This design was run with modified .lib files in place of the original ASAP7 PDK's. Gate delays, capacitances and power were changed (see the excerpt below), so these are not the results of the original ASAP7. The PDK's .lef, .gds and wire RC files are unchanged.

==> src/rtl/fnd_pkg.sv <==
// fnd_pkg: shared constants for the 7-segment display blocks.
//   SEG_ENC    : active-low {dp,g,f,e,d,c,b,a} pattern per hex digit (dp off)
//   SEG_BLANK  : all segments dark
//   COM_OFF    : all digit commons off
//   DIGIT_W    : width of the digit index
package fnd_pkg;

  localparam int unsigned DIGIT_W    = 2;
  localparam int unsigned NUM_DIGITS = 4;

  localparam logic [7:0] SEG_BLANK = 8'hFF;
  localparam logic [3:0] COM_OFF   = 4'b1111;

  localparam logic [7:0] SEG_ENC [16] = '{
    8'hC0, 8'hF9, 8'hA4, 8'hB0, 8'h99, 8'h92, 8'h82, 8'hF8,
    8'h80, 8'h90, 8'h88, 8'h83, 8'hC6, 8'hA1, 8'h86, 8'h8E
  };

endpackage

==> src/rtl/hex_to_7seg.sv <==
// hex_to_7seg: combinational hex nibble to active-low 7-segment pattern.
//   nibble : hex digit to display
//   dp     : decimal point enable, active high
//   seg_c  : active-low {dp,g,f,e,d,c,b,a}
module hex_to_7seg
  import fnd_pkg::*;
(
  input  logic [3:0] nibble,
  input  logic       dp,
  output logic [7:0] seg_c
);

  always_comb begin
    seg_c = {~dp, SEG_ENC[nibble][6:0]};
  end

endmodule

==> src/rtl/fnd_scan_driver.sv <==
// fnd_scan_driver: multiplexed 4-digit common-anode 7-segment driver.
//   i_clk, i_reset_n : clock, async active-low reset
//   i_value, i_load  : display value and strobe; applied at the next frame boundary
//   i_dp             : per-digit decimal point (live)
//   i_digit_en       : per-digit enable (live)
//   i_lz_suppress    : blank leading zero digits (live)
//   o_com            : active-low digit commons
//   o_seg            : active-low segments {dp,g,f,e,d,c,b,a}
//   o_frame_done     : one-cycle pulse after digit 3's slot ends
module fnd_scan_driver
  import fnd_pkg::*;
#(
  parameter int unsigned SCAN_DIV     = 50000,
  parameter int unsigned BLANK_CYCLES = 1000
) (
  input  logic        i_clk,
  input  logic        i_reset_n,
  input  logic [15:0] i_value,
  input  logic        i_load,
  input  logic [3:0]  i_dp,
  input  logic [3:0]  i_digit_en,
  input  logic        i_lz_suppress,
  output logic [3:0]  o_com,
  output logic [7:0]  o_seg,
  output logic        o_frame_done
);

  localparam int unsigned CNT_W = $clog2(SCAN_DIV);
  localparam logic [CNT_W-1:0]   CNT_LAST  = CNT_W'(SCAN_DIV - 1);
  localparam logic [CNT_W-1:0]   CNT_BLANK = CNT_W'(BLANK_CYCLES);
  localparam logic [DIGIT_W-1:0] IDX_LAST  = DIGIT_W'(NUM_DIGITS - 1);

  logic [CNT_W-1:0]   cnt;
  logic [DIGIT_W-1:0] idx;
  logic [15:0]        shadow;
  logic [15:0]        staging;
  logic               pending;

  logic               slot_end_c;
  logic               frame_wrap_c;
  logic [3:0]         nibble_c;
  logic               upper_zero_c;
  logic               suppress_c;
  logic               lit_c;
  logic [7:0]         seg_c;

  // Slot and frame boundaries
  always_comb begin
    slot_end_c   = (cnt == CNT_LAST);
    frame_wrap_c = slot_end_c && (idx == IDX_LAST);
  end

  // Current digit, leading-zero test (nibbles idx..3 all zero) and lit decision
  always_comb begin
    nibble_c     = shadow[{idx, 2'b00} +: 4];
    upper_zero_c = 1'b0;
    case (idx)
      2'd0:    upper_zero_c = (shadow == 16'h0);
      2'd1:    upper_zero_c = (shadow[15:4] == 12'h0);
      2'd2:    upper_zero_c = (shadow[15:8] == 8'h0);
      default: upper_zero_c = (shadow[15:12] == 4'h0);
    endcase
    suppress_c = i_lz_suppress && (idx != 2'd0) && upper_zero_c;
    lit_c      = (cnt >= CNT_BLANK) && i_digit_en[idx] && !suppress_c;
  end

  hex_to_7seg u_hex_to_7seg (
    .nibble (nibble_c),
    .dp     (i_dp[idx]),
    .seg_c  (seg_c)
  );

  // Prescaler and digit index
  always_ff @(posedge i_clk or negedge i_reset_n) begin
    if (!i_reset_n) begin
      cnt <= '0;
      idx <= '0;
    end else if (slot_end_c) begin
      cnt <= '0;
      idx <= idx + 2'd1;
    end else begin
      cnt <= cnt + CNT_W'(1);
    end
  end

  // Value staging: a load is held until the frame wrap so frames never mix values
  always_ff @(posedge i_clk or negedge i_reset_n) begin
    if (!i_reset_n) begin
      shadow  <= '0;
      staging <= '0;
      pending <= 1'b0;
    end else if (frame_wrap_c) begin
      if (i_load) begin
        shadow <= i_value;
      end else if (pending) begin
        shadow <= staging;
      end
      pending <= 1'b0;
    end else if (i_load) begin
      staging <= i_value;
      pending <= 1'b1;
    end
  end

  // Registered display outputs
  always_ff @(posedge i_clk or negedge i_reset_n) begin
    if (!i_reset_n) begin
      o_com        <= COM_OFF;
      o_seg        <= SEG_BLANK;
      o_frame_done <= 1'b0;
    end else begin
      o_com        <= lit_c ? ~(4'b0001 << idx) : COM_OFF;
      o_seg        <= lit_c ? seg_c : SEG_BLANK;
      o_frame_done <= frame_wrap_c;
    end
  end

endmodule

==> config.mk <==
export PLATFORM = asap7
export DESIGN_NAME = fnd_scan_driver
export DESIGN_NICKNAME = d
export VERILOG_FILES = /design/src/rtl/fnd_pkg.sv /design/src/rtl/hex_to_7seg.sv /design/src/rtl/fnd_scan_driver.sv
export SDC_FILE = /design/constraint.sdc
export NUM_CORES = 1
export LEC_CHECK = 0
export ABC_AREA = 1
export BC_NLDM_LIB_FILES = /design/modified/asap7sc7p5t_AO_RVT_FF_nldm_211120.lib /design/modified/asap7sc7p5t_INVBUF_RVT_FF_nldm_220122.lib /design/modified/asap7sc7p5t_OA_RVT_FF_nldm_211120.lib /design/modified/asap7sc7p5t_SIMPLE_RVT_FF_nldm_211120.lib /design/modified/asap7sc7p5t_SEQ_RVT_FF_nldm_220123.lib
export BUFFER_PORTS_ARGS = -buffer_cell BUFx4_ASAP7_75t_R
export CAP_MARGIN = 20
export CORE_MARGIN = 1.2
export CORE_UTILIZATION = 40
export CORNER = BC
export CTS_BUF_LIST = BUFx8_ASAP7_75t_R
export CTS_CLUSTER_DIAMETER = 30
export DETAILED_ROUTE_END_ITERATION = 16
export PLACE_DENSITY = 0.63
export SLEW_MARGIN = 15
export SYNTH_ARGS = -nofsm -noshare
export SYNTH_HDL_FRONTEND = slang
export SYNTH_SLANG_ARGS = --single-unit
==> constraint.sdc <==
# times in ps, capacitances in fF
create_clock -name i_clk -period 680 [get_ports i_clk]
set_clock_uncertainty 5 [all_clocks]
set_input_delay 170 -clock i_clk [delete_from_list [all_inputs] [get_ports i_clk]]
set_output_delay 170 -clock i_clk [all_outputs]
set_load 2 [all_outputs]
==> asap7_excerpts/config.mk <==
# Excerpt of asap7/config.mk
# The design's config.mk overrides what is set with ?=.
export DONT_USE_CELLS          = *x1p*_ASAP7* *xp*_ASAP7*
export DONT_USE_CELLS          += SDF* ICG*
export PLACE_DENSITY ?= 0.60
export MIN_ROUTING_LAYER       ?= M2
export MIN_CLK_ROUTING_LAYER   ?= M4
export MAX_ROUTING_LAYER       ?= M7
==> asap7_excerpts/tech.lef <==
# Excerpt of asap7/lef/asap7_tech_1x_201209.lef
LAYER M2
  TYPE ROUTING ;
  DIRECTION HORIZONTAL ;
  WIDTH 0.018 ;
  PITCH 0.045 0.036 ;
END M2
LAYER M3
  TYPE ROUTING ;
  DIRECTION VERTICAL ;
  PITCH 0.036 ;
  WIDTH 0.018 ;
END M3
LAYER M4
  TYPE ROUTING ;
  DIRECTION HORIZONTAL ;
  PITCH 0.048 ;
  WIDTH 0.024 ;
END M4
LAYER M5
  TYPE ROUTING ;
  DIRECTION VERTICAL ;
  PITCH 0.048 ;
  WIDTH 0.024 ;
END M5
LAYER M6
  TYPE ROUTING ;
  DIRECTION HORIZONTAL ;
  PITCH 0.064 ;
  WIDTH 0.032 ;
END M6
LAYER M7
  TYPE ROUTING ;
  DIRECTION VERTICAL ;
  PITCH 0.064 ;
  WIDTH 0.032 ;
  TYPE ROUTING ;
  DIRECTION VERTICAL ;
END M7
# Excerpt of asap7/lef/asap7sc7p5t_28_R_1x_220121a.lef
SITE asap7sc7p5t
  CLASS CORE ;
  SIZE 0.054 BY 0.270 ;
END asap7sc7p5t
==> asap7_excerpts/setRC.tcl <==
# Excerpt of asap7/setRC.tcl
# Resistance in kohm and capacitance in fF, per um of wire. Final timing uses extracted values instead.
set_layer_rc -layer M2 -resistance 4.62311E-02 -capacitance 1.84542E-01
set_layer_rc -layer M3 -resistance 3.63251E-02 -capacitance 1.53955E-01
set_layer_rc -layer M4 -resistance 2.03083E-02 -capacitance 1.89434E-01
set_layer_rc -layer M5 -resistance 1.93005E-02 -capacitance 1.71593E-01
set_layer_rc -layer M6 -resistance 1.18619E-02 -capacitance 1.76146E-01
set_layer_rc -layer M7 -resistance 1.25311E-02 -capacitance 1.47030E-01
set_wire_rc -signal -resistance 3.23151E-02 -capacitance 1.73323E-01
set_wire_rc -clock -resistance 5.13971E-02 -capacitance 1.44549E-01
==> asap7_excerpts/modified/cells.lib <==
/* Modified .lib (not the original ASAP7 values) */
/* Excerpt of the modified library that the flow read. It holds, for a selection of cell families,
   the type with the most total area after synthesis of the first run. It also covers part of the
   worst setup path after layout of the first run. Some of that path's arcs have their delay table,
   with only the index points near the path's slews and loads. The other tables are samples, cut to
   their first index points. Units and nominal conditions, the same in each file, are given once.
   Other cells, attributes and tables are omitted. */
/* /design/modified/asap7sc7p5t_AO_RVT_FF_nldm_211120.lib (modified) */
library (asap7sc7p5t_AO_RVT_FF_nldm_211120) {
  delay_model : table_lookup;
  capacitive_load_unit (1,ff);
  leakage_power_unit : "1pW";
  time_unit : "1ps";
  voltage_unit : "1V";
  input_threshold_pct_fall : 50;
  input_threshold_pct_rise : 50;
  nom_voltage : 0.77;
  output_threshold_pct_fall : 50;
  output_threshold_pct_rise : 50;
  slew_lower_threshold_pct_fall : 10;
  slew_lower_threshold_pct_rise : 10;
  slew_upper_threshold_pct_fall : 90;
  slew_upper_threshold_pct_rise : 90;
  lu_table_template (delay_template_7x7_x1) {
    variable_1 : input_net_transition;
    variable_2 : total_output_net_capacitance;
  }
  cell (AO21x1_ASAP7_75t_R) {
    area : 0.08748;
    leakage_power () {
      value : 84.4756;
    }
    pin (Y) {
      direction : output;
      function : "(A1 * A2) + (B)";
      max_capacitance : 46.08;
      timing () {
        related_pin : "A1";
        timing_sense : positive_unate;
        timing_type : combinational;
        cell_rise (delay_template_7x7_x1) {
          index_1 ("5, 10");
          index_2 ("0.72, 1.44, 2.88");
          values ( \
            "23.7496, 28.1309, 35.9785", \
            "25.4407, 29.8291, 37.6663" \
          );
        }
      }
    }
    pin (A1) {
      direction : input;
      capacitance : 0.626208;
      rise_capacitance : 0.626208;
      fall_capacitance : 0.617713;
    }
    pin (A2) {
      direction : input;
      capacitance : 0.640515;
      rise_capacitance : 0.640515;
      fall_capacitance : 0.640341;
    }
    pin (B) {
      direction : input;
      capacitance : 0.640808;
      rise_capacitance : 0.633086;
      fall_capacitance : 0.640808;
    }
  }
}
/* /design/modified/asap7sc7p5t_INVBUF_RVT_FF_nldm_220122.lib (modified) */
library (asap7sc7p5t_INVBUF_RVT_FF_nldm_211120) {
  lu_table_template (delay_template_7x7_x1) {
    variable_1 : input_net_transition;
    variable_2 : total_output_net_capacitance;
  }
  cell (BUFx2_ASAP7_75t_R) {
    area : 0.0729;
    leakage_power () {
      value : 69.5829;
    }
    pin (Y) {
      direction : output;
      function : "A";
      max_capacitance : 92.16;
    }
    pin (A) {
      direction : input;
      capacitance : 0.582812;
      rise_capacitance : 0.582812;
      fall_capacitance : 0.582473;
    }
  }
  cell (BUFx4_ASAP7_75t_R) {
    area : 0.10206;
    pin (Y) {
      direction : output;
      function : "A";
      max_capacitance : 184.32;
      timing () {
        related_pin : "A";
        timing_sense : positive_unate;
        timing_type : combinational;
        cell_fall (delay_template_7x7_x1) {
          index_1 ("5, 10, 20");
          index_2 ("46.08, 92.16");
          values ( \
            "56.8136, 89.4837", \
            "58.7247, 91.3871", \
            "62.8585, 95.5302" \
          );
        }
      }
    }
    pin (A) {
      direction : input;
      capacitance : 0.587786;
      rise_capacitance : 0.587786;
      fall_capacitance : 0.587304;
    }
  }
  cell (INVx1_ASAP7_75t_R) {
    area : 0.04374;
    leakage_power () {
      value : 20.8744;
    }
    pin (Y) {
      direction : output;
      function : "!A";
      max_capacitance : 46.08;
    }
    pin (A) {
      direction : input;
      capacitance : 0.55381;
      rise_capacitance : 0.553779;
      fall_capacitance : 0.55381;
    }
  }
  cell (INVx2_ASAP7_75t_R) {
    area : 0.05832;
    pin (Y) {
      direction : output;
      function : "!A";
      max_capacitance : 92.16;
      timing () {
        related_pin : "A";
        timing_sense : negative_unate;
        timing_type : combinational;
        cell_fall (delay_template_7x7_x1) {
          index_1 ("10, 20, 40");
          index_2 ("11.52, 23.04");
          values ( \
            "33.2832, 58.0156", \
            "39.0792, 63.9144", \
            "50.1912, 75.987" \
          );
        }
      }
    }
    pin (A) {
      direction : input;
      capacitance : 1.06956;
      rise_capacitance : 1.06879;
      fall_capacitance : 1.06956;
    }
  }
}
/* /design/modified/asap7sc7p5t_OA_RVT_FF_nldm_211120.lib (modified) */
library (asap7sc7p5t_OA_RVT_FF_nldm_211120) {
  lu_table_template (delay_template_7x7_x1) {
    variable_1 : input_net_transition;
    variable_2 : total_output_net_capacitance;
  }
  cell (OAI21x1_ASAP7_75t_R) {
    area : 0.11664;
    leakage_power () {
      value : 103.479;
    }
    pin (Y) {
      direction : output;
      function : "(!A1 * !A2) + (!B)";
      max_capacitance : 46.08;
      timing () {
        related_pin : "A1";
        timing_sense : negative_unate;
        timing_type : combinational;
        cell_rise (delay_template_7x7_x1) {
          index_1 ("5, 10, 20");
          index_2 ("0.72, 1.44");
          values ( \
            "15.3244, 19.1755", \
            "18.3503, 22.141", \
            "23.4002, 28.0887" \
          );
        }
      }
    }
    pin (A1) {
      direction : input;
      capacitance : 1.2516;
      rise_capacitance : 1.2516;
      fall_capacitance : 1.23717;
    }
    pin (A2) {
      direction : input;
      capacitance : 1.08971;
      rise_capacitance : 1.08839;
      fall_capacitance : 1.08971;
    }
    pin (B) {
      direction : input;
      capacitance : 1.39268;
      rise_capacitance : 1.39205;
      fall_capacitance : 1.39268;
    }
  }
}
/* /design/modified/asap7sc7p5t_SIMPLE_RVT_FF_nldm_211120.lib (modified) */
library (asap7sc7p5t_SIMPLE_RVT_FF_nldm_250407) {
  lu_table_template (delay_template_7x7) {
    variable_1 : input_net_transition;
    variable_2 : total_output_net_capacitance;
  }
  power_lut_template (power_template_7x7) {
    variable_1 : input_transition_time;
    variable_2 : total_output_net_capacitance;
  }
  cell (AND2x2_ASAP7_75t_R) {
    area : 0.08748;
    cell_leakage_power : 89.5617;
    leakage_power () {
      value : 89.5617;
    }
    pin (Y) {
      direction : output;
      function : "(A * B)";
      max_capacitance : 92.16;
      timing () {
        related_pin : "A";
        timing_sense : positive_unate;
        timing_type : combinational;
        cell_rise (delay_template_7x7) {
          index_1 ("20, 40");
          index_2 ("1.44, 2.88");
          values ( \
            "33.0307, 37.8208", \
            "37.8028, 42.6875" \
          );
        }
      }
    }
    pin (A) {
      direction : input;
      capacitance : 0.593803;
      rise_capacitance : 0.593803;
      fall_capacitance : 0.581948;
    }
    pin (B) {
      direction : input;
      capacitance : 0.605862;
      rise_capacitance : 0.604946;
      fall_capacitance : 0.605862;
    }
  }
  cell (NAND2x1_ASAP7_75t_R) {
    area : 0.08748;
    cell_leakage_power : 68.6414;
    leakage_power () {
      value : 68.6414;
    }
    pin (Y) {
      direction : output;
      function : "(!A) + (!B)";
      max_capacitance : 46.08;
      internal_power () {
        related_pin : "B";
        rise_power (power_template_7x7) {
          index_1 ("5, 10, 20");
          index_2 ("0.72, 1.44, 2.88");
          values ( \
            "0.145036, 0.158571, 0.170955", \
            "0.132281, 0.144024, 0.157683", \
            "0.127772, 0.134797, 0.144222" \
          );
        }
      }
    }
    pin (A) {
      direction : input;
      capacitance : 0.863184;
      rise_capacitance : 0.863184;
      fall_capacitance : 0.836248;
    }
    pin (B) {
      direction : input;
      capacitance : 0.86444;
      rise_capacitance : 0.863152;
      fall_capacitance : 0.86444;
    }
  }
  cell (NAND2x2_ASAP7_75t_R) {
    area : 0.1458;
    pin (Y) {
      direction : output;
      function : "(!A) + (!B)";
      max_capacitance : 92.16;
      timing () {
        related_pin : "A";
        timing_sense : negative_unate;
        timing_type : combinational;
        cell_rise (delay_template_7x7) {
          index_1 ("40, 80, 160");
          index_2 ("23.04, 46.08");
          values ( \
            "63.544, 103.277", \
            "81.781, 121.616", \
            "110.485, 157.93" \
          );
        }
      }
    }
    pin (A) {
      direction : input;
      capacitance : 1.67927;
      rise_capacitance : 1.67927;
      fall_capacitance : 1.62895;
    }
    pin (B) {
      direction : input;
      capacitance : 1.77741;
      rise_capacitance : 1.77436;
      fall_capacitance : 1.77741;
    }
  }
  cell (NOR2x1_ASAP7_75t_R) {
    area : 0.08748;
    cell_leakage_power : 45.8729;
    leakage_power () {
      value : 45.8729;
    }
    pin (Y) {
      direction : output;
      function : "(!A * !B)";
      max_capacitance : 46.08;
      timing () {
        related_pin : "A";
        timing_sense : negative_unate;
        timing_type : combinational;
        cell_rise (delay_template_7x7) {
          index_1 ("5, 10");
          index_2 ("0.72, 1.44, 2.88");
          values ( \
            "9.6102, 12.2858, 17.519", \
            "11.3364, 14.0974, 19.3568" \
          );
        }
      }
      internal_power () {
        related_pin : "B";
        rise_power (power_template_7x7) {
          index_1 ("5, 10");
          index_2 ("0.72, 1.44, 2.88");
          values ( \
            "0.448738, 0.459109, 0.467449", \
            "0.437208, 0.445808, 0.457142" \
          );
        }
      }
    }
    pin (A) {
      direction : input;
      capacitance : 0.784397;
      rise_capacitance : 0.75798;
      fall_capacitance : 0.784397;
    }
    pin (B) {
      direction : input;
      capacitance : 0.795017;
      rise_capacitance : 0.795017;
      fall_capacitance : 0.793606;
    }
  }
  cell (OR4x1_ASAP7_75t_R) {
    area : 0.10206;
    cell_leakage_power : 47.8031;
    leakage_power () {
      value : 47.8031;
    }
    pin (Y) {
      direction : output;
      function : "(A) + (B) + (C) + (D)";
      max_capacitance : 46.08;
      timing () {
        related_pin : "A";
        timing_sense : positive_unate;
        timing_type : combinational;
        cell_rise (delay_template_7x7) {
          index_1 ("5, 10");
          index_2 ("0.72, 1.44");
          values ( \
            "15.7078, 18.951", \
            "17.9522, 21.1993" \
          );
        }
      }
    }
    pin (A) {
      direction : input;
      capacitance : 0.453282;
      rise_capacitance : 0.453282;
      fall_capacitance : 0.452212;
    }
    pin (B) {
      direction : input;
      capacitance : 0.423415;
      rise_capacitance : 0.415479;
      fall_capacitance : 0.423415;
    }
    pin (C) {
      direction : input;
      capacitance : 0.42251;
      rise_capacitance : 0.41377;
      fall_capacitance : 0.42251;
    }
    pin (D) {
      direction : input;
      capacitance : 0.435006;
      rise_capacitance : 0.425502;
      fall_capacitance : 0.435006;
    }
  }
  cell (TIEHIx1_ASAP7_75t_R) {
    area : 0.04374;
    cell_leakage_power : 0.812955;
    leakage_power () {
      value : 0.812955;
    }
    pin (H) {
      direction : output;
      function : "1";
    }
  }
  cell (XOR2x2_ASAP7_75t_R) {
    area : 0.16038;
    cell_leakage_power : 108.827;
    leakage_power () {
      value : 108.827;
    }
    pin (Y) {
      direction : output;
      function : "(A * !B) + (!A * B)";
      max_capacitance : 92.16;
      timing () {
        related_pin : "A";
        timing_sense : non_unate;
        timing_type : combinational;
        cell_rise (delay_template_7x7) {
          index_1 ("5, 10, 20");
          index_2 ("1.44, 2.88, 5.76");
          values ( \
            "40.3699, 44.888, 52.5792", \
            "42.9343, 47.4596, 55.1492", \
            "47.3941, 51.9232, 59.6176" \
          );
        }
      }
    }
    pin (A) {
      direction : input;
      capacitance : 0.91616;
      rise_capacitance : 0.845221;
      fall_capacitance : 0.91616;
    }
    pin (B) {
      direction : input;
      capacitance : 0.995201;
      rise_capacitance : 0.995201;
      fall_capacitance : 0.989184;
    }
  }
}
/* /design/modified/asap7sc7p5t_SEQ_RVT_FF_nldm_220123.lib (modified) */
library (asap7sc7p5t_SEQ_RVT_FF_nldm_220123) {
  lu_table_template (delay_template_7x7) {
    variable_1 : input_net_transition;
    variable_2 : total_output_net_capacitance;
  }
  power_lut_template (passive_power_template_7x1) {
    variable_1 : input_transition_time;
  }
  cell (DFFASRHQNx1_ASAP7_75t_R) {
    area : 0.37908;
    leakage_power () {
      value : 158.257;
    }
    pin (QN) {
      direction : output;
      function : "IQN";
      max_capacitance : 46.08;
      timing () {
        related_pin : "CLK";
        timing_sense : non_unate;
        timing_type : rising_edge;
        cell_rise (delay_template_7x7) {
          index_1 ("5, 10");
          index_2 ("0.72, 1.44, 2.88");
          values ( \
            "71.3017, 78.1183, 89.3694", \
            "74.2259, 81.0619, 92.3185" \
          );
        }
      }
    }
    pin (CLK) {
      direction : input;
      capacitance : 0.382396;
      rise_capacitance : 0.382396;
      fall_capacitance : 0.382248;
      internal_power () {
        when : "(!D * !RESETN * !SETN * !QN)";
        rise_power (passive_power_template_7x1) {
          index_1 ("5, 10");
          values ( \
            "0.28767, 0.283508" \
          );
        }
      }
    }
    pin (D) {
      direction : input;
      capacitance : 0.473806;
      rise_capacitance : 0.473806;
      fall_capacitance : 0.471588;
    }
    pin (RESETN) {
      direction : input;
      capacitance : 0.610211;
      rise_capacitance : 0.610211;
      fall_capacitance : 0.60823;
    }
    pin (SETN) {
      direction : input;
      capacitance : 0.88499;
      rise_capacitance : 0.883204;
      fall_capacitance : 0.88499;
    }
    ff (IQN,IQNN) {
      clear : "!SETN";
      clocked_on : "CLK";
      next_state : "!D";
      preset : "!RESETN";
    }
  }
}
# results with the modified .lib
== Use of the excerpt's cells after synthesis of the first run ==
{| class="wikitable"
|+ Cells by type
! library cell !! number !! area of all instances (µm²)
|-
| DFFASRHQNx1 || 64 || 24.261
|-
| NAND2x1 || 106 || 9.273
|-
| NOR2x1 || 68 || 5.949
|-
| NAND2x2 || 25 || 3.645
|-
| INVx1 || 61 || 2.668
|-
| XOR2x2 || 10 || 1.604
|-
| AO21x1 || 18 || 1.575
|-
| BUFx2 || 10 || 0.729
|-
| OAI21x1 || 6 || 0.700
|-
| AND2x2 || 6 || 0.525
|-
| OR4x1 || 4 || 0.408
|-
| INVx2 || 5 || 0.292
|-
| TIEHIx1 || 1 || 0.044
|-
| types not in the excerpt (13) || 78 || 12.291
|-
| total || 462 || 63.962
|}

== Cell delays on the worst setup path of the routed design of the first run ==
Extracted parasitics: loads include the wires, and delays are computed at the effective capacitance, not at the whole load.

* Path type: input to register
* Input arrival: 170.0 ps

{| class="wikitable"
|+ Arcs
! library cell !! timing arc !! transitions !! wire delay to the input (ps) !! slew at the input (ps) !! output load (fF) !! cell delay (ps) !! output arrival (ps)
|-
| BUFx4 || A -> Y || fall -> fall || 0.0 || 0.1 || 46.43 || 50.9 || 220.9
|-
| INVx1 || A -> Y || fall -> rise || 6.6 || 85.7 || 0.63 || 28.4 || 255.9
|-
| AND2x2 || A -> Y || rise -> rise || 0.0 || 34.7 || 2.01 || 38.4 || 294.3
|-
| INVx2 || A -> Y || rise -> fall || 0.2 || 20.1 || 20.50 || 57.0 || 351.5
|-
| NAND2x2 || A -> Y || fall -> rise || 3.8 || 105.4 || 25.15 || 93.8 || 449.1
|-
| NAND2x1 || B -> Y || rise -> fall || 2.5 || 129.1 || 1.08 || 17.6 || 469.2
|-
| NAND2x1 || B -> Y || fall -> rise || 0.1 || 31.8 || 0.54 || 14.5 || 483.8
|}

* Arrival time: 483.9 ps
* Data required time: 696.4 ps
* Path slack: 212.5 ps

# results with the modified .lib
==> flow_metrics.py, run 1 <==
metrics = {
    "floorplanning": {
        "coreArea_um2": 156.3,
        "die_area_um2": 226.4,
        "start_util_pct": 40.93,
        "num_rows": 46,
        "die_h_um": 15.05,
        "die_w_um": 15.05,
        "io_pins": 41,
    },
    "pwr": {
        "clock_power_share_pct": 53.2,
        "finalPower_uw": 240.8,
        "pwr-share-seq_pct": 36.6,
        "cellInternalPower_uw": 177.0,
        "p_sw_uw": 63.78,
        "pwr-share-comb_pct": 10.2,
        "p_leak_nw": 35.95,
        "power_per_cell_area_nw_per_um2": 3216,
        "swShare_pct": 26.48,
        "peakVddDrop_mv": 0.9539,
    },
    "worst_setup_path": {
        "crit_family": "simple AND/OR/NAND/NOR gates",
        "required_ps": 696,
        "critPathBufInv": 3,
        "start_kind": "input port",
        "cp_cell_sequence": "BUFx4 > INVx1 > AND2x2 > INVx2 > NAND2x2 > NAND2x1 > NAND2x1",
        "crit_arrival_ps": 484,
        "cpMostUsedCell": "NAND2x1",
        "critPathKind": "input port to flip-flop",
        "end_kind": "flip-flop",
        "crit_path_top_delay_cell": "NAND2x2",
        "critPathMaxFanout": 50,
        "critPathMaxStageDelay_ps": 94,
    },
    "timing": {
        "slew_violations": 0,
        "setup_tns_ps": 0,
        "setup_slack_ps": 212.5,
        "fmax_ghz": 2.139,
        "max-slew-margin-rel_pct": 31.94,
        "tightestPinTransition_ps": 217.8,
        "rsz0062_at_grt": "no",
        "period_needed_ps": 467.5,
        "setup_viol": 0,
        "finalHoldViolations": 0,
        "fin_crit_sh_pct": 68.75,
    },
    "cells_and_area": {
        "postLayoutCoreUtil_pct": 47.92,
        "design_area_um2": 74.88,
        "syn_to_final_growth_pct": 17.07,
        "n_antenna_cell": 0,
        "drive_above_1_share_pct": 19.47,
        "fill_cells": 809,
        "nets": 593,
    },
    "clock_network": {
        "postCtsSetupBuffers": 0,
        "cts_resized": 0,
        "clock-sinks": 64,
        "htree_levels": 3,
        "cts_root_buf": "BUFx8",
        "cts_tree": "done",
        "clock_latency_ps": 48,
        "clk_pin_slew_ps": 12,
        "numCtsBuffers": 9,
        "cts_hold_buf": 0,
        "cts.path.max_buffers": 2,
    },
    "placement": {
        "dpl.hpwl_um": 752,
        "dp_slack_ps": 163.7,
        "gp_congestion": 0.5267,
        "place_area_um2": 72.43,
        "io_buffer_count": 40,
    },
    "global_route": {
        "grt_usage_pct": 5.758,
        "grt_overflow": 0,
        "grt_pass1_wl_um": 1715,
        "grt_max_degree": 65,
        "grt_pass1_vias": 3728,
    },
    "synthesis": {
        "ys_seq_area_share_pct": 37.93,
        "ys_ff_latch": 64,
        "syn-cell-area_um2": 63.96,
        "netlist_instances": 462,
        "synthDistinctLibCells": 26,
        "yosys.area.top_type_share_pct": 37.93,
        "yosys_warnings": 1,
        "synth_top_cell_by_area": "DFFASRHQNx1",
        "synth.area.top_cells": "DFFASRHQNx1 (38%), NAND2x1 (14%), NAND3x1 (13%)",
        "postSynthAreaPerCell_um2": 0.1384,
    },
    "flow_run": {
        "maxCapViolCount": 0,
    },
    "detailed_routing": {
        "first_iter_violations": 86,
        "wl_m4_um": 61,
        "drt-pass1-iter-count": 3,
        "m2_length_um": 426,
        "wirelength_um": 1001,
        "vias": 3742,
        "vias_per_cell": 5.653,
        "m3_length_um": 485,
        "wl_per_cell_um": 1.512,
        "antenna_left": 0,
        "drc": 0,
    },
    "worst_hold_path": {
        "min_path_type": "flip-flop to flip-flop",
    },
    "outcome": {
        "status": "complete, no violations",
    },
}
power by group through the flow:
| stage | clock (mW) | sequential [mW] | combinational (mW) |
|---|---|---|---|
| 6_report | 0.128 | 0.0880 | 0.0246 |
| 5_1_grt | 0.136 | 0.0881 | 0.0265 |
| 4_1_cts | 0.131 | 0.0881 | 0.0247 |
| 3_5_place_dp | 0 | 0.0899 | 0.0246 |
| 3_3_place_gp | 0 | 0.0899 | 0.0244 |
| 2_1_floorplan | 0 | 0.0897 | 0.0152 |
flip-flops by register name (all words and copies together), names as in the netlist:
name,cells
cnt,16
idx,2
o_com,4
o_frame_done,1
o_seg,8
pending,1
shadow,16
staging,16
metrics by stage:
step	cells	hold slack (ps)
final	662	69.61
after global placement	646	76.72
after CTS	662	69.70
after detailed placement	646	77.35
after floorplan	525	75.24
after global routing	662	71.27
layout by cell type, fill, tap and decap left out:
cell | Yosys | final
NAND2x1 | 106 | 106
NOR2x1 | 68 | 68
DFFASRHQNx1 | 64 | 64
TIEHIx1 | 1 | 64
INVx1 | 61 | 62
NAND3x1 | 50 | 50
BUFx4 | 0 | 40
NAND2x2 | 25 | 25
AO21x1 | 18 | 18
BUFx8 | 0 | 13
NOR3x1 | 12 | 12
XOR2x2 | 10 | 10
INVx2 | 5 | 6
AND2x2 | 6 | 6
OAI21x1 | 6 | 6
NOR2x2 | 4 | 4
OR4x1 | 4 | 4
AOI21x1 | 2 | 2
AO22x1 | 2 | 2
BUFx3 | 1 | 2
AND2x4 | 1 | 1
OR2x2 | 1 | 1
XNOR2x2 | 1 | 1
AND3x1 | 1 | 1
NOR3x2 | 1 | 1
INVx3 | 0 | 1
metal layers:
metal	track usage (%)	part of all wire, %
M7	0	0
M6	0	0
M5	2.024	2.7
M4	1.785	6.1
M3	11.00	48
M2	13.40	43
cell families after synthesis:
kind of cell              Yosys count  share of synthesized area (%)
other                               1                        0.06838
xor gates and xnor gates           11                          2.758
buffers and inverters              79                          6.542
DFF                                64                          37.93
and+or+nand+nor                   279                          48.37
AOI/OAI and AO/OA                  28                          4.331
final timing paths:
path	to	from	slack, ps	depth (start not counted)
setup / recovery	shadow[5]$_DFFE_PN0P_	i_load	213	7
hold / removal	cnt[0]$_DFF_PN0_	cnt[0]$_DFF_PN0_	70	0
setup reg to reg	shadow[5]$_DFFE_PN0P_	cnt[0]$_DFF_PN0_	234	9
hold reg to reg	cnt[0]$_DFF_PN0_	cnt[0]$_DFF_PN0_	70	0
max in group asynchronous	o_seg[5]$_DFF_PN1_	i_reset_n	474	1
min in group asynchronous	cnt[12]$_DFF_PN0_	i_reset_n	111	1
Yosys cell counts:
cell         instances
OR2x2                1
NOR2x1              68
BUFx12f              1
TIEHIx1              1
BUFx3                1
AND2x2               6
AO21x1              18
NOR3x1              12
BUFx2               10
AND3x1               1
NAND2x1            106
AO22x1               2
AND2x4               1
OAI21x1              6
INVx2                5
NOR3x2               1
NAND3x1             50
AOI21x1              2
INVx1               61
OR4x1                4
XOR2x2              10
NAND2x2             25
NOR2x2               4
DFFASRHQNx1         64
XNOR2x2              1
BUFx6f               1
area by class of cell:
type                            count  area (um^2)  area share, %
Multi-Input combinational cell    318        35.47          47.37
Inverter                           66        2.960          3.952
Sequential cell                    64        24.26          32.40
Clock buffer                       13        2.274          3.037
Timing Repair Buffer               42        4.257          5.685
Tap cell                           92        2.683          3.583
Tie cell                           64        2.799          3.738
Clock inverter                      3       0.1750         0.2336
Note: power is estimated with default switching activity, not from simulation.
==> inputs of run 2 (changes only) <==
--- a/config.mk
+++ b/config.mk
@@ -5,7 +5,7 @@
 export SDC_FILE = /design/constraint.sdc
 export NUM_CORES = 1
 export LEC_CHECK = 0
-export ABC_AREA = 1
+export ABC_AREA = 0
 export BC_NLDM_LIB_FILES = /design/modified/asap7sc7p5t_AO_RVT_FF_nldm_211120.lib /design/modified/asap7sc7p5t_INVBUF_RVT_FF_nldm_220122.lib /design/modified/asap7sc7p5t_OA_RVT_FF_nldm_211120.lib /design/modified/asap7sc7p5t_SIMPLE_RVT_FF_nldm_211120.lib /design/modified/asap7sc7p5t_SEQ_RVT_FF_nldm_220123.lib
 export BUFFER_PORTS_ARGS = -buffer_cell BUFx4_ASAP7_75t_R
 export CAP_MARGIN = 20
@@ -15,7 +15,7 @@
 export CTS_BUF_LIST = BUFx8_ASAP7_75t_R
 export CTS_CLUSTER_DIAMETER = 30
 export DETAILED_ROUTE_END_ITERATION = 16
-export PLACE_DENSITY = 0.63
+export PLACE_DENSITY = 0.66
 export SLEW_MARGIN = 15
 export SYNTH_ARGS = -nofsm -noshare
 export SYNTH_HDL_FRONTEND = slang
==> constraint.sdc (replaced) <==
# times in ps, capacitances in fF
create_clock -name i_clk -period 410 [get_ports i_clk]
set_clock_uncertainty 5 [all_clocks]
set_input_delay 102.5 -clock i_clk [delete_from_list [all_inputs] [get_ports i_clk]]
set_output_delay 102.5 -clock i_clk [all_outputs]
set_load 2 [all_outputs]
# results with the modified .lib
==> run 2 against run 1 <==
Utilization increased by 3.2 points. Clock power increased by 43%. Global-route usage increased by 0.50 points. Via count decreased by 7.8%. Power increased by 70%. Sequential share of layout area increased by 5.8 points. Clock-buffer cell count decreased by 3. Combinational power increased by 120%. Setup slack got worse by 210 ps. Non-clock buffer count increased by 26. Hold slack got worse by 23 ps. Critical path type is now flip-flop to flip-flop. Highest routed layer unchanged.
==> flow_metrics.py, run 2 <==
metrics = {
    "floorplanning": {
        "num_rows": 41,
        "coreArea_um2": 124.3,
        "die_area_um2": 188.0,
        "die_h_um": 13.71,
        "start_util_pct": 41.16,
        "io_pins": 41,
        "die_w_um": 13.71,
    },
    "worst_setup_path": {
        "reg2reg_slack_ps": 6,
        "r2r-start": "idx[1]$_DFFE_PN0P_",
        "crit_path_top_delay_cell": "DFFASRHQNx1",
        "required_ps": 443,
        "critPathMaxStageDelay_ps": 100,
        "cp_cell_sequence": "BUFx6f > AND2x2 > AO211x2 > BUFx3 > OA211x2 > OA211x2 > OR4x1",
        "end_kind": "flip-flop",
        "r2r-end": "o_seg[0]$_DFF_PN1_",
        "crit_family": "compound AO/OA/AOI/OAI gates",
        "critPathKind": "flip-flop to flip-flop",
        "critPathMaxFanout": 12,
        "cpMostUsedCell": "OA211x2",
        "start_kind": "flip-flop",
        "critPathBufInv": 2,
        "crit_arrival_ps": 437,
        "reg2reg_depth": 7,
    },
    "cells_and_area": {
        "syn_to_final_growth_pct": 24.19,
        "n_antenna_cell": 0,
        "layout_common_cells": "DFFASRHQNx1 (64), TIEHIx1 (64), NAND2x1 (45)",
        "drive_above_1_share_pct": 35.62,
        "reg_top3": "cnt (16), shadow (16), staging (16)",
        "fill_cells": 649,
        "nets": 489,
        "fin_cells": 548,
    },
    "pwr": {
        "p_leak_nw": 30.18,
        "peakVddDrop_mv": 3.278,
        "power_per_cell_area_nw_per_um2": 6442,
    },
    "worst_hold_path": {
        "min_path_type": "input port to asynchronous set/reset pin",
    },
    "synthesis": {
        "yosys_warnings": 1,
        "postSynthAreaPerCell_um2": 0.1510,
        "synthDistinctLibCells": 34,
        "yosys.area.top_type_share_pct": 47.41,
        "ys_top_cells_by_count": "DFFASRHQNx1 (64), NAND2x1 (45), OA21x2 (36), INVx1 (29), AO21x1 (22)",
        "ys_seq_area_share_pct": 47.41,
        "synthFlopType": "DFFASRHQNx1",
        "yosysMostFrequentCell": "DFFASRHQNx1",
        "syn-cell-area_um2": 51.18,
        "synth.area.top_cells": "DFFASRHQNx1 (47%), NAND2x1 (7.7%), OA21x2 (7.2%)",
        "synthArstFlopShare_pct": 100.0,
        "synth_top_cell_by_area": "DFFASRHQNx1",
        "netlist_instances": 339,
        "ys_ff_latch": 64,
    },
    "global_route": {
        "grt_pass1_wl_um": 1533,
        "grtUsagem3_pct": 11.79,
        "grt_use_m2_pct": 14.07,
        "use_m4_pct": 2.815,
        "grt_pass1_vias": 3276,
        "grt_usage_pct": 6.261,
        "top_usage_layer": "M2",
        "grt_overflow": 0,
        "grt_max_degree": 65,
    },
    "outcome": {
        "status": "complete, no violations",
    },
    "clock_network": {
        "cts_hold_buf": 0,
        "clock-sinks": 64,
        "numCtsBuffers": 9,
        "cts_root_buf": "BUFx8",
        "cts.path.max_buffers": 2,
        "cts_tree": "done",
        "clock_latency_ps": 50,
        "clk_pin_slew_ps": 12,
        "htree_levels": 3,
    },
    "timing": {
        "fin_crit_sh_pct": 98.45,
        "rsz0062_at_grt": "yes",
        "finalHoldViolations": 0,
        "fmax_ghz": 2.477,
        "period_needed_ps": 403.7,
        "max-slew-margin-rel_pct": 61.65,
        "tightestPinTransition_ps": 122.7,
        "slew_violations": 0,
        "setup_viol": 0,
        "setup_tns_ps": 0,
    },
    "placement": {
        "gp_congestion": 0.5491,
        "dpl.hpwl_um": 663.6,
        "dp.cells": 528,
        "io_buffer_count": 40,
    },
    "detailed_routing": {
        "first_iter_violations": 71,
        "wl_per_cell_um": 1.655,
        "vias_per_cell": 6.297,
        "vias": 3451,
        "antenna_left": 0,
        "drc": 0,
        "drt-pass1-iter-count": 4,
        "wirelength_um": 907,
    },
    "flow_run": {
        "maxCapViolCount": 0,
    },
}
[run 2: cells by family after synthesis]
group           synth area share (%)
simple gates                   21.74
compound gates                 22.25
flops                          47.41
buf+inv                        5.755
xor+xnor                       2.507
fa+ha+maj                     0.2564
other cells                  0.08547
[run 2: how the worst max path moves through the flow]
| stage | slack, ps | cells past startpoint | end | startpoint |
|---|---|---|---|---|
| 6_report | 6 | 7 | o_seg[0]$_DFF_PN1_ | idx[1]$_DFFE_PN0P_ |
| 5_1_grt | -2 | 7 | o_seg[0]$_DFF_PN1_ | idx[1]$_DFFE_PN0P_ |
| 4_1_cts | 8 | 7 | o_seg[0]$_DFF_PN1_ | idx[1]$_DFFE_PN0P_ |
| 3_5_place_dp | -6 | 5 | o_seg[1]$_DFF_PN1_ | idx[1]$_DFFE_PN0P_ |
| 3_3_place_gp | 1 | 5 | o_seg[0]$_DFF_PN1_ | idx[1]$_DFFE_PN0P_ |
| 2_1_floorplan | -14 | 7 | o_seg[0]$_DFF_PN1_ | idx[1]$_DFFE_PN0P_ |
[run 2: final cells by class]
class,instances,area (um^2),area share (%)
tap,82,2.391,3.762
clock inverter,6,0.3353,0.5276
inverter,30,1.341,2.111
timing repair buffer,68,6.751,10.62
multi-input combinational,224,23.93,37.65
tie,64,2.799,4.405
sequential,64,24.26,38.17
clock buffer,10,1.750,2.753
[run 2: through the flow]
step | area [um^2] | hold slack, ps | power (mW) | worst slack [ps] | util, %
CTS | 63.25 | 50.26 | 0.4138 | 7.651 | 50.87
global placement | 61.06 | 79.52 | 0.2291 | 0.9688 | 49.11
finish | 63.55 | 47.00 | 0.4094 | 6.350 | 51.11
detailed placement | 61.06 | 81.15 | 0.2298 | -5.847 | 49.11
floorplan | 53.93 | 47.72 | 0.2107 | -13.96 | -
global route | 63.55 | 48.17 | 0.4258 | -1.727 | 51.11
[run 2: what timing repair did]
item | CTS | global route
pin swaps | 3 | 0
resized for setup | 1 | 0
cloned | 0 | 1
setup endpoints to repair | 3 | 3
setup buffers | 1 | 2
[run 2: power breakdown]
group          internal [mW]  switching, mW
Combinational         0.0244         0.0303
Clock                  0.107         0.0756
Sequential             0.165        0.00726
[run 2: routing by layer]
layer / routed length (um) / vias to the layer above
M1: - / 1347
M7: 0 / -
M5: 28 / 0
M6: 0 / 0
M4: 68 / 30
M3: 443 / 133
M2: 367 / 1941
==> inputs of run 3 (changes only) <==
--- a/config.mk
+++ b/config.mk
@@ -16,7 +16,7 @@
 export CTS_CLUSTER_DIAMETER = 30
 export DETAILED_ROUTE_END_ITERATION = 16
 export PLACE_DENSITY = 0.66
-export SLEW_MARGIN = 15
+export REMOVE_ABC_BUFFERS = 1
 export SYNTH_ARGS = -nofsm -noshare
 export SYNTH_HDL_FRONTEND = slang
 export SYNTH_SLANG_ARGS = --single-unit
# results with the modified .lib
==> run 3 against run 2 <==
Design area increased by 0.87%. Clock power increased by 4%. Non-clock buffer count increased by 6. Hold slack improved by 3.2 ps. First-iteration DRC count decreased by 25%. Utilization increased by 0.45 points. Setup slack improved by 6.4 ps. Critical path depth unchanged. Largest power group unchanged.
==> flow_metrics.py, run 3 (synthesis gave the netlist of run 2 again) <==
metrics = {
    "worst_setup_path": {
        "r2r-start": "idx[1]$_DFFE_PN0P_",
        "reg2reg_slack_ps": 13,
        "start_kind": "flip-flop",
        "critPathMaxFanout": 12,
        "end_kind": "flip-flop",
        "reg2reg_depth": 7,
        "r2r-end": "o_seg[1]$_DFF_PN1_",
        "critPathKind": "flip-flop to flip-flop",
        "crit_start": "idx[1]$_DFFE_PN0P_",
        "crit_arrival_ps": 431,
        "required_ps": 444,
    },
    "detailed_routing": {
        "drt-pass1-iter-count": 4,
        "antenna_left": 0,
        "wirelength_um": 904,
        "vias_per_cell": 6.264,
        "drc": 0,
        "wl_per_cell_um": 1.635,
        "vias": 3464,
        "first_iter_violations": 53,
    },
    "clock_network": {
        "numCtsBuffers": 9,
        "cts.path.max_buffers": 2,
        "clock-sinks": 64,
        "cts_root_buf": "BUFx8",
        "cts_tree": "done",
        "clock_latency_ps": 49,
        "clk_pin_slew_ps": 12,
        "htree_levels": 3,
    },
    "worst_hold_path": {
        "min_path_type": "input port to asynchronous set/reset pin",
    },
    "cells_and_area": {
        "reg_top3": "cnt (16), shadow (16), staging (16)",
        "layout_common_cells": "DFFASRHQNx1 (64), TIEHIx1 (64), NAND2x1 (45)",
        "syn_to_final_growth_pct": 25.27,
        "n_antenna_cell": 0,
        "fill_cells": 667,
        "nets": 495,
        "fin_cells": 553,
        "design_area_um2": 64.11,
        "postLayoutCoreUtil_pct": 51.56,
        "drive_above_1_share_pct": 36.73,
    },
    "timing": {
        "setup_viol": 0,
        "max-slew-margin-rel_pct": 63.29,
        "rsz0062_at_grt": "no",
        "finalHoldViolations": 0,
        "period_needed_ps": 397.3,
        "fin_crit_sh_pct": 96.89,
        "whs_ps": 50.15,
        "slew_violations": 0,
        "fmax_ghz": 2.517,
        "tightestPinTransition_ps": 117.5,
        "setup_slack_ps": 12.74,
    },
    "floorplanning": {
        "coreArea_um2": 124.3,
        "die_area_um2": 188.0,
        "die_w_um": 13.71,
        "die_h_um": 13.71,
        "io_pins": 41,
        "start_util_pct": 41.16,
        "num_rows": 41,
    },
    "global_route": {
        "grt_usage_pct": 6.047,
        "grt_pass1_wl_um": 1511,
        "grt_pass1_vias": 3238,
        "grt_max_degree": 65,
        "grt_overflow": 0,
    },
    "placement": {
        "dpl.hpwl_um": 640.3,
        "dp.cells": 531,
        "dp_slack_ps": 0.7934,
        "place_area_um2": 61.27,
        "io_buffer_count": 40,
        "gp_congestion": 0.5514,
    },
    "outcome": {
        "status": "complete, no violations",
    },
    "pwr": {
        "p_leak_nw": 30.83,
        "peakVddDrop_mv": 3.169,
        "power_per_cell_area_nw_per_um2": 6509,
    },
    "flow_run": {
        "maxCapViolCount": 0,
    },
}
-- run 3: changes by cell type in the layout (fill, tap and decap cells not counted), sizes merged --
cell / delta
BUF: +7
INV: -2
-- run 3: worst max-delay path by stage --
stage | slack [ps] | end | depth (start not counted)
after CTS | 2 | o_seg[1]$_DFF_PN1_ | 5
after detailed placement | 0.8 | o_seg[0]$_DFF_PN1_ | 5
after floorplan | -144 | o_seg[1]$_DFF_PN1_ | 5
after global placement | 7 | o_seg[1]$_DFF_PN1_ | 5
final | 13 | o_seg[1]$_DFF_PN1_ | 7
after global routing | 3 | o_seg[6]$_DFF_PN1_ | 6
-- run 3: final cells by class --
| cell class | instances | area (um^2) | share of cell area (%) |
|---|---|---|---|
| Clock buffer | 11 | 1.925 | 3.002 |
| Clock inverter | 4 | 0.2479 | 0.3866 |
| Inverter | 30 | 1.341 | 2.092 |
| Multi-Input combinational cell | 224 | 23.98 | 37.41 |
| Sequential cell | 64 | 24.26 | 37.84 |
| Tap cell | 82 | 2.391 | 3.730 |
| Tie cell | 64 | 2.799 | 4.367 |
| Timing Repair Buffer | 74 | 7.159 | 11.17 |
-- run 3: power breakdown --
group	internal, mW	switching, mW	leakage (nW)	total [mW]
logic	0.0246	0.0300	23.1	0.0546
clock network	0.116	0.0745	1.43	0.191
registers	0.165	0.00704	6.32	0.172
-- run 3: metrics by stage --
stage          power [mW]  setup TNS [ps]
2_1_floorplan      0.2081           -2254
3_3_place_gp       0.2292               0
3_5_place_dp       0.2295               0
4_1_cts            0.4211               0
5_1_grt            0.4336               0
6_report           0.4173               0
-- run 3: repair_timing --
action | 4_1_cts | 5_1_grt
endpoints found under the setup margin | 1 | 3
gates cloned | 0 | 1
setup buffers | 0 | 6
hold buffers | 0 | 0
pin swaps | 1 | 2
gates resized for setup | 0 | 2
endpoints found under the hold margin | 0 | 0
-- run 3: layer usage --
layer	vias up	wire (um)	global-route usage, %	part of all wire (%)
M7	-	0	0	0
M6	0	0	0	0
M5	0	36	2.864	4.0
M4	30	67	2.008	7.4
M3	148	423	11.13	47
M2	1928	377	13.88	42
M1	1358	-	-	-
-- run 3: worst max-delay path, cell delays in order, from the launching register on --
cell	delay, ps
DFFASRHQNx1	75
BUFx3	24
BUFx6f	21
AND2x4	30
AO211x2	46
AOI211x1	50
AO33x2	83
AO221x2	51
